[src/rtl/apb_arb_pkg.sv]
// Shared types and default widths for the two-requester APB arbiter.
package apb_arb_pkg;

  localparam int ADDR_WIDTH_DEF     = 32;
  localparam int DATA_WIDTH_DEF     = 32;
  localparam int TIMEOUT_CYCLES_DEF = 16;

  // Arbiter / bridge handshake FSM.
  typedef enum logic [1:0] {
    IDLE   = 2'd0,
    SETUP  = 2'd1,
    ACCESS = 2'd2,
    RESP   = 2'd3
  } arb_state_t;

  // Transfer size carried on reqN_dsel / m_dsel.
  typedef enum logic [1:0] {
    FULLWORD = 2'd0,
    HALFWORD = 2'd1,
    BYTE     = 2'd2
  } dsel_type;

endpackage

[src/rtl/apb_arb_rr.sv]
// Two-way round-robin picker: combinational winner selection from the valids
// and the remembered last grant; last_grant updates only when a grant is taken.
module apb_arb_rr
  import apb_arb_pkg::*;
(
  input  logic       clk,
  input  logic       rst,
  input  logic [1:0] valid,
  input  logic       grant_en,
  output logic       grant_idx,
  output logic       grant_any
);

  logic last_grant;

  // On a tie the requester that did not win last time gets the bus.
  always_comb begin
    grant_any = |valid;
    grant_idx = 1'b0;
    if (valid == 2'b11) begin
      grant_idx = ~last_grant;
    end else if (valid[1]) begin
      grant_idx = 1'b1;
    end
  end

  // Reset to 1 so requester 0 wins the first tie after reset.
  always_ff @(posedge clk or posedge rst) begin
    if (rst) begin
      last_grant <= 1'b1;
    end else if (grant_en) begin
      last_grant <= grant_idx;
    end
  end

endmodule

[src/rtl/apb_arbiter.sv]
// Two-requester front end for an APB bridge: arbitrates, issues one
// SETUP/ACCESS transfer at a time and returns the response to the winner.
// Optional feature: define APB_ARB_TIMEOUT_EN to force an error response after
// TIMEOUT_CYCLES ACCESS cycles without m_ready; otherwise ACCESS waits forever.
module apb_arbiter
  import apb_arb_pkg::*;
#(
  parameter int ADDR_WIDTH     = ADDR_WIDTH_DEF,
  parameter int DATA_WIDTH     = DATA_WIDTH_DEF,
  parameter int TIMEOUT_CYCLES = TIMEOUT_CYCLES_DEF
) (
  input  logic                  clk,
  input  logic                  rst,

  input  logic                  req0_valid,
  input  logic                  req0_wr,
  input  logic [1:0]            req0_dsel,
  input  logic [ADDR_WIDTH-1:0] req0_addr,
  input  logic [DATA_WIDTH-1:0] req0_wdata,
  output logic                  req0_ack,
  output logic                  req0_done,
  output logic [DATA_WIDTH-1:0] req0_rdata,
  output logic                  req0_err,

  input  logic                  req1_valid,
  input  logic                  req1_wr,
  input  logic [1:0]            req1_dsel,
  input  logic [ADDR_WIDTH-1:0] req1_addr,
  input  logic [DATA_WIDTH-1:0] req1_wdata,
  output logic                  req1_ack,
  output logic                  req1_done,
  output logic [DATA_WIDTH-1:0] req1_rdata,
  output logic                  req1_err,

  output logic                  m_trnsfr,
  output logic                  m_wr,
  output logic [1:0]            m_dsel,
  output logic [ADDR_WIDTH-1:0] m_address,
  output logic [DATA_WIDTH-1:0] m_data_in,
  input  logic [DATA_WIDTH-1:0] m_data_out,
  input  logic                  m_ready,
  input  logic                  m_slverr
);

  arb_state_t            state;
  arb_state_t            next_state;

  logic                  grant_idx;
  logic                  grant_any;
  logic                  grant_en;
  logic                  grant_q;

  logic                  wr_q;
  logic [1:0]            dsel_q;
  logic [ADDR_WIDTH-1:0] addr_q;
  logic [DATA_WIDTH-1:0] wdata_q;

  logic                  rsp_en;
  logic [DATA_WIDTH-1:0] rsp_rdata;
  logic                  rsp_err;

  logic [DATA_WIDTH-1:0] rdata0_q;
  logic [DATA_WIDTH-1:0] rdata1_q;
  logic                  err0_q;
  logic                  err1_q;

  apb_arb_rr u_rr (
    .clk       (clk),
    .rst       (rst),
    .valid     ({req1_valid, req0_valid}),
    .grant_en  (grant_en),
    .grant_idx (grant_idx),
    .grant_any (grant_any)
  );

`ifdef APB_ARB_TIMEOUT_EN
  localparam int TO_W = (TIMEOUT_CYCLES > 1) ? $clog2(TIMEOUT_CYCLES) : 1;
  localparam logic [TO_W-1:0] TO_LAST = TO_W'(TIMEOUT_CYCLES - 1);

  logic [TO_W-1:0] to_cnt;
  logic            timeout_hit;
  logic            rsp_timeout;

  assign timeout_hit = (to_cnt == TO_LAST);

  // Count ACCESS cycles without m_ready; cleared while in SETUP so every
  // ACCESS phase starts from zero.
  always_ff @(posedge clk or posedge rst) begin
    if (rst) begin
      to_cnt <= '0;
    end else if (state == SETUP) begin
      to_cnt <= '0;
    end else if ((state == ACCESS) && !m_ready && !timeout_hit) begin
      to_cnt <= to_cnt + 1'b1;
    end
  end
`endif

  // State register.
  always_ff @(posedge clk or posedge rst) begin
    if (rst) begin
      state <= IDLE;
    end else begin
      state <= next_state;
    end
  end

  // Next-state logic plus the grant and response strobes it implies.
  always_comb begin
    next_state = state;
    grant_en   = 1'b0;
    rsp_en     = 1'b0;
`ifdef APB_ARB_TIMEOUT_EN
    rsp_timeout = 1'b0;
`endif
    case (state)
      IDLE: begin
        if (grant_any) begin
          grant_en   = 1'b1;
          next_state = SETUP;
        end
      end
      SETUP: begin
        next_state = ACCESS;
      end
      ACCESS: begin
        if (m_ready) begin
          rsp_en     = 1'b1;
          next_state = RESP;
        end
`ifdef APB_ARB_TIMEOUT_EN
        else if (timeout_hit) begin
          rsp_en      = 1'b1;
          rsp_timeout = 1'b1;
          next_state  = RESP;
        end
`endif
      end
      RESP: begin
        next_state = IDLE;
      end
      default: begin
        next_state = IDLE;
      end
    endcase
  end

  // Latch the winner's fields at grant; they drive the bridge for the whole
  // transfer so requesters may change theirs right after ack.
  always_ff @(posedge clk or posedge rst) begin
    if (rst) begin
      grant_q <= 1'b0;
      wr_q    <= 1'b0;
      dsel_q  <= 2'b00;
      addr_q  <= '0;
      wdata_q <= '0;
    end else if (grant_en) begin
      grant_q <= grant_idx;
      wr_q    <= grant_idx ? req1_wr    : req0_wr;
      dsel_q  <= grant_idx ? req1_dsel  : req0_dsel;
      addr_q  <= grant_idx ? req1_addr  : req0_addr;
      wdata_q <= grant_idx ? req1_wdata : req0_wdata;
    end
  end

  // Response value: writes return zero data; a timeout reports error, no data.
  always_comb begin
    rsp_rdata = wr_q ? '0 : m_data_out;
    rsp_err   = m_slverr;
`ifdef APB_ARB_TIMEOUT_EN
    if (rsp_timeout) begin
      rsp_rdata = '0;
      rsp_err   = 1'b1;
    end
`endif
  end

  // Store the response for the granted requester; held until its next done.
  always_ff @(posedge clk or posedge rst) begin
    if (rst) begin
      rdata0_q <= '0;
      rdata1_q <= '0;
      err0_q   <= 1'b0;
      err1_q   <= 1'b0;
    end else if (rsp_en) begin
      if (grant_q) begin
        rdata1_q <= rsp_rdata;
        err1_q   <= rsp_err;
      end else begin
        rdata0_q <= rsp_rdata;
        err0_q   <= rsp_err;
      end
    end
  end

  // Handshake outputs decode straight from state so reset clears them at once.
  assign m_trnsfr  = (state == SETUP) || (state == ACCESS);
  assign m_wr      = wr_q;
  assign m_dsel    = dsel_q;
  assign m_address = addr_q;
  assign m_data_in = wdata_q;

  assign req0_ack   = (state == SETUP) && !grant_q;
  assign req1_ack   = (state == SETUP) &&  grant_q;
  assign req0_done  = (state == RESP)  && !grant_q;
  assign req1_done  = (state == RESP)  &&  grant_q;
  assign req0_rdata = rdata0_q;
  assign req1_rdata = rdata1_q;
  assign req0_err   = err0_q;
  assign req1_err   = err1_q;

endmodule

[config.mk]
export PLATFORM = ihp-sg13g2
export DESIGN_NAME = apb_arbiter
export DESIGN_NICKNAME = d
export VERILOG_FILES = /design/src/rtl/apb_arb_pkg.sv /design/src/rtl/apb_arb_rr.sv /design/src/rtl/apb_arbiter.sv
export SDC_FILE = /design/constraint.sdc
export NUM_CORES = 1
export LEC_CHECK = 0
export BUFFER_PORTS_ARGS = -buffer_cell sg13g2_buf_2
export CORE_MARGIN = 25
export CORE_UTILIZATION = 50
export DETAILED_ROUTE_END_ITERATION = 16
export HOLD_SLACK_MARGIN = 0.08
export PLACE_DENSITY_LB_ADDON = 0.25
export SKIP_LAST_GASP = 1
export SLEW_MARGIN = 15
export SYNTH_ARGS = -nofsm -noshare
export SYNTH_HDL_FRONTEND = slang
export SYNTH_SLANG_ARGS = --single-unit
[constraint.sdc]
create_clock -name clk -period 4.1 [get_ports clk]
set_clock_uncertainty 0.1 [all_clocks]
set_input_delay 0.82 -clock clk [delete_from_list [all_inputs] [get_ports clk]]
set_output_delay 0.82 -clock clk [all_outputs]
set_load 0.01 [all_outputs]
==> results.toml <==
[drt]
dr_total_vias = 6536
route.antenna.remaining_nets = 0
vias_per_cell = 6.46
route.detailed.drc = 0
wl_per_cell_um = 34.9
drt-pass1-iter-count = 5
drt-initial-drc-count = 669
postRouteWirelength_mm = 35.3

[synthesis]
synth.cell_area_sq_mm = 0.0122
synth_seq_cells = 137
yosysTopAreaCellShare = 0.549
yosysWarningCount = 1
netlist_top_cells_area = "sg13g2_dfrbpq_1, sg13g2_nand4_1, sg13g2_mux2_1"
syn_area_per_cell_sq_um = 20.2
ys.flop_type = "sg13g2_dfrbpq_1"
synth-seq-area-share = 0.549
synthDistinctLibCells = 22
syn-num-nets = 776
post_synth_inst_count = 604
synth_top_cell_by_area = "sg13g2_dfrbpq_1"

[clock_network]
cts_root_buf = "sg13g2_buf_8"
tritoncts_num_sinks = 137
cts_tree = "built"
cts-buffers-inserted = 49
ctsHtreeMaxLevel = 5
cts_buffer_depth = 3
post_cts_hold_buffer_count = 0
postCtsResizedCells = 0
worstSkewPairLatency_ns = 0.37
post_cts_setup_buffer_count = 0
clkSlewWorstSetupHoldPaths_ns = 0.02

[place]
detailedPlacementHpwl_mm = 29.1
port_buffers = 309
preCtsSetupSlack_ns = 1.86
gpl_congestion = 0.633

[global_routing]
grt_start_max_net_pins = 17
grt.total_usage = 0.109
grt_metal4_usage = 0.00208
number_of_global_route_vias_before_repair = 6890
grt_util_metal3 = 0.182
global_route.overflow_total = 0
grt_most_used_layer = "Metal2"
grt_antenna_before_repair = 0
grt_pass1_wl_mm = 52.1
globalRoutemetal2Util = 0.261

[sta]
fmax_ghz = 0.526
drv_slew = 0
finalSetupViolations = 0
hold_viol = 0
pins_over_their_fanout_limit = 1
min_period_over_period = 0.464
period_needed_ns = 1.90
timing.slew.headroom = 0.824
grt_setup_unrepaired = "no"
setup_tns_ns = 0
tightest_slew_ns = 0.441
setup_ws_ns = 2.20

[power_and_ir_drop]
p_leak_nw = 584
overall_power_mw = 6.39
power.density_mw_per_mm2 = 392
power.ir.vdd_worst_mv = 5.07

[floorplanning]
nWellTaps = 0
die_footprint_sq_mm = 0.0426
ioPinCount = 310
die_y_um = 206
count_of_standard_cell_rows = 40
dieWidth_um = 206
starting_density = 0.520
core_area_sq_mm = 0.0235

[critical_path]
critPathLaunchType = "flip-flop"
reg2reg_depth = 7
kind_of_critical_path = "flip-flop to flip-flop"
worst_ep_required_time_ns = 4.24
crit_fanout = 8
cell_with_the_largest_stage_delay_on_the_worst_path = "sg13g2_nor2_1"
cp-end-kind = "flip-flop"
worst_path_largest_cell_delay_ns = 0.38
crit_buf_inv = 4
critPathTopFamily = "buffers and inverters"
series_of_cell_instances_along_the_critical_path = "nor2_1 -> buf_1 -> buf_1 -> buf_1 -> buf_1 -> nand4_1 -> nand3_1"
critical-path-top-cell-by-count = "sg13g2_buf_1"
worstSetupPathDepth = 7
data_arrival_time_of_the_worst_path_ns = 2.04

[min_path]
worst_hold_path.num_cells = 1
holdCritPathClass = "flip-flop to flip-flop"

[run_status]
violations = "max-fanout violations"
outcome = "finished, violations left"

[final_layout]
area_growth_syn_to_layout_pct = 33.4
layout.nets = 1176
final_layout_size_suffix_gt1_frac = 0.363
n_antenna_cell = 0

[flow_run]
maxCapViolCount = 0
-- synthesized netlist by cell type, types with 6 or more instances --
master / count
sg13g2_dfrbpq_1: 137
sg13g2_buf_16: 8
sg13g2_nand3_1: 69
sg13g2_mux2_1: 60
sg13g2_o21ai_1: 70
sg13g2_nand4_1: 134
sg13g2_buf_2: 17
sg13g2_buf_1: 31
sg13g2_buf_8: 8
sg13g2_nor2b_1: 32
sg13g2_mux2_2: 6
sg13g2_buf_4: 13
-- sequential cells by signal, summed over array words and instances, names as in the netlist --
name and cells:
req1_rdata 32, m_wr 1, u_rr.last_grant 1, m_data_in 32, state 2, req0_err 1
req1_err 1, req0_rdata 32, grant_q 1, m_dsel 2, m_address 32
-- per-layer routing --
metal   routed length (um)  vias to the layer above  share of wire
Metal5                   0                        -              0
Metal4                1290                        0          0.037
Metal3               16800                      236           0.48
Metal2               17200                     3118           0.49
Metal1                   -                     3182              -
-- where the power goes --
group	internal, mW	switching (mW)	total [mW]
registers	2.69	0.262	2.96
logic	0.814	0.982	1.80
clock network	1.16	0.478	1.64
-- through the flow --
stage               hold WS, ns  utilization  instance area, sq um  instances
floorplan                 0.181            -                 12200        604
global placement          0.208        0.628                 14800        953
detailed placement        0.209        0.628                 14800        953
CTS                       0.216        0.694                 16300       1011
global route              0.223        0.694                 16300       1011
finish                    0.215        0.694                 16300       1011
-- area by class of cell --
type	count	area (sq um)
clock inverters	9	49.0
multi-input cells	387	4380
inverters	3	16.3
clock buffers	49	1500
repair buffers	426	3650
fillers	1077	7200
flip-flops and latches	137	6710
-- path summary, 6_finish.rpt --
check / start / endpoint / slack [ns]
worst max-delay path: state[0] / m_data_in[24] / 2.20
worst min-delay path: req0_rdata[14] / req0_rdata[14] / 0.22
min in group asynchronous: rst / req0_rdata[21] / 0.63
worst min register to register: req0_rdata[14] / req0_rdata[14] / 0.22
worst max register to register: state[0] / m_data_in[24] / 2.20
max in group asynchronous: rst / grant_q / 2.23
-- worst register-to-register path: stages (launching register included) --
cell and delay [ns]:
sg13g2_dfrbpq_1 0.24, sg13g2_nor2_1 0.38, sg13g2_buf_1 0.25, sg13g2_buf_1 0.18, sg13g2_buf_1 0.18, sg13g2_buf_1 0.19, sg13g2_nand4_1 0.19, sg13g2_nand3_1 0.07
-- placed cells by master, fill, tap and decap left out --
cell type | synthesis | routed
sg13g2_mux2_1 | 60 | 60
sg13g2_nand4_1 | 134 | 134
sg13g2_nor2b_1 | 32 | 32
sg13g2_buf_16 | 8 | 16
sg13g2_nand2b_1 | 1 | 1
sg13g2_nor2_1 | 2 | 2
sg13g2_mux2_2 | 6 | 6
sg13g2_nor2_2 | 2 | 2
sg13g2_buf_8 | 8 | 33
sg13g2_dfrbpq_1 | 137 | 137
sg13g2_buf_2 | 17 | 309
sg13g2_nor3_1 | 2 | 2
sg13g2_o21ai_1 | 70 | 70
sg13g2_inv_1 | 3 | 12
sg13g2_nand3_1 | 69 | 69
sg13g2_buf_1 | 31 | 117
sg13g2_or2_2 | 1 | 1
sg13g2_nand3b_1 | 1 | 1
sg13g2_xor2_1 | 2 | 2
sg13g2_and3_1 | 2 | 2
sg13g2_nand2_1 | 3 | 3
-- kinds of logic (layout without fill, tap and decap cells) --
kind of cell	after synthesis	after routing	share of synthesized area
xor+xnor	2	2	0.00237
simple gates	249	249	0.205
buf+inv	80	487	0.0929
compound gates	70	70	0.0519
flops	137	137	0.549
mux	66	66	0.0988
No activity file was read; power rests on OpenSTA's default activity.
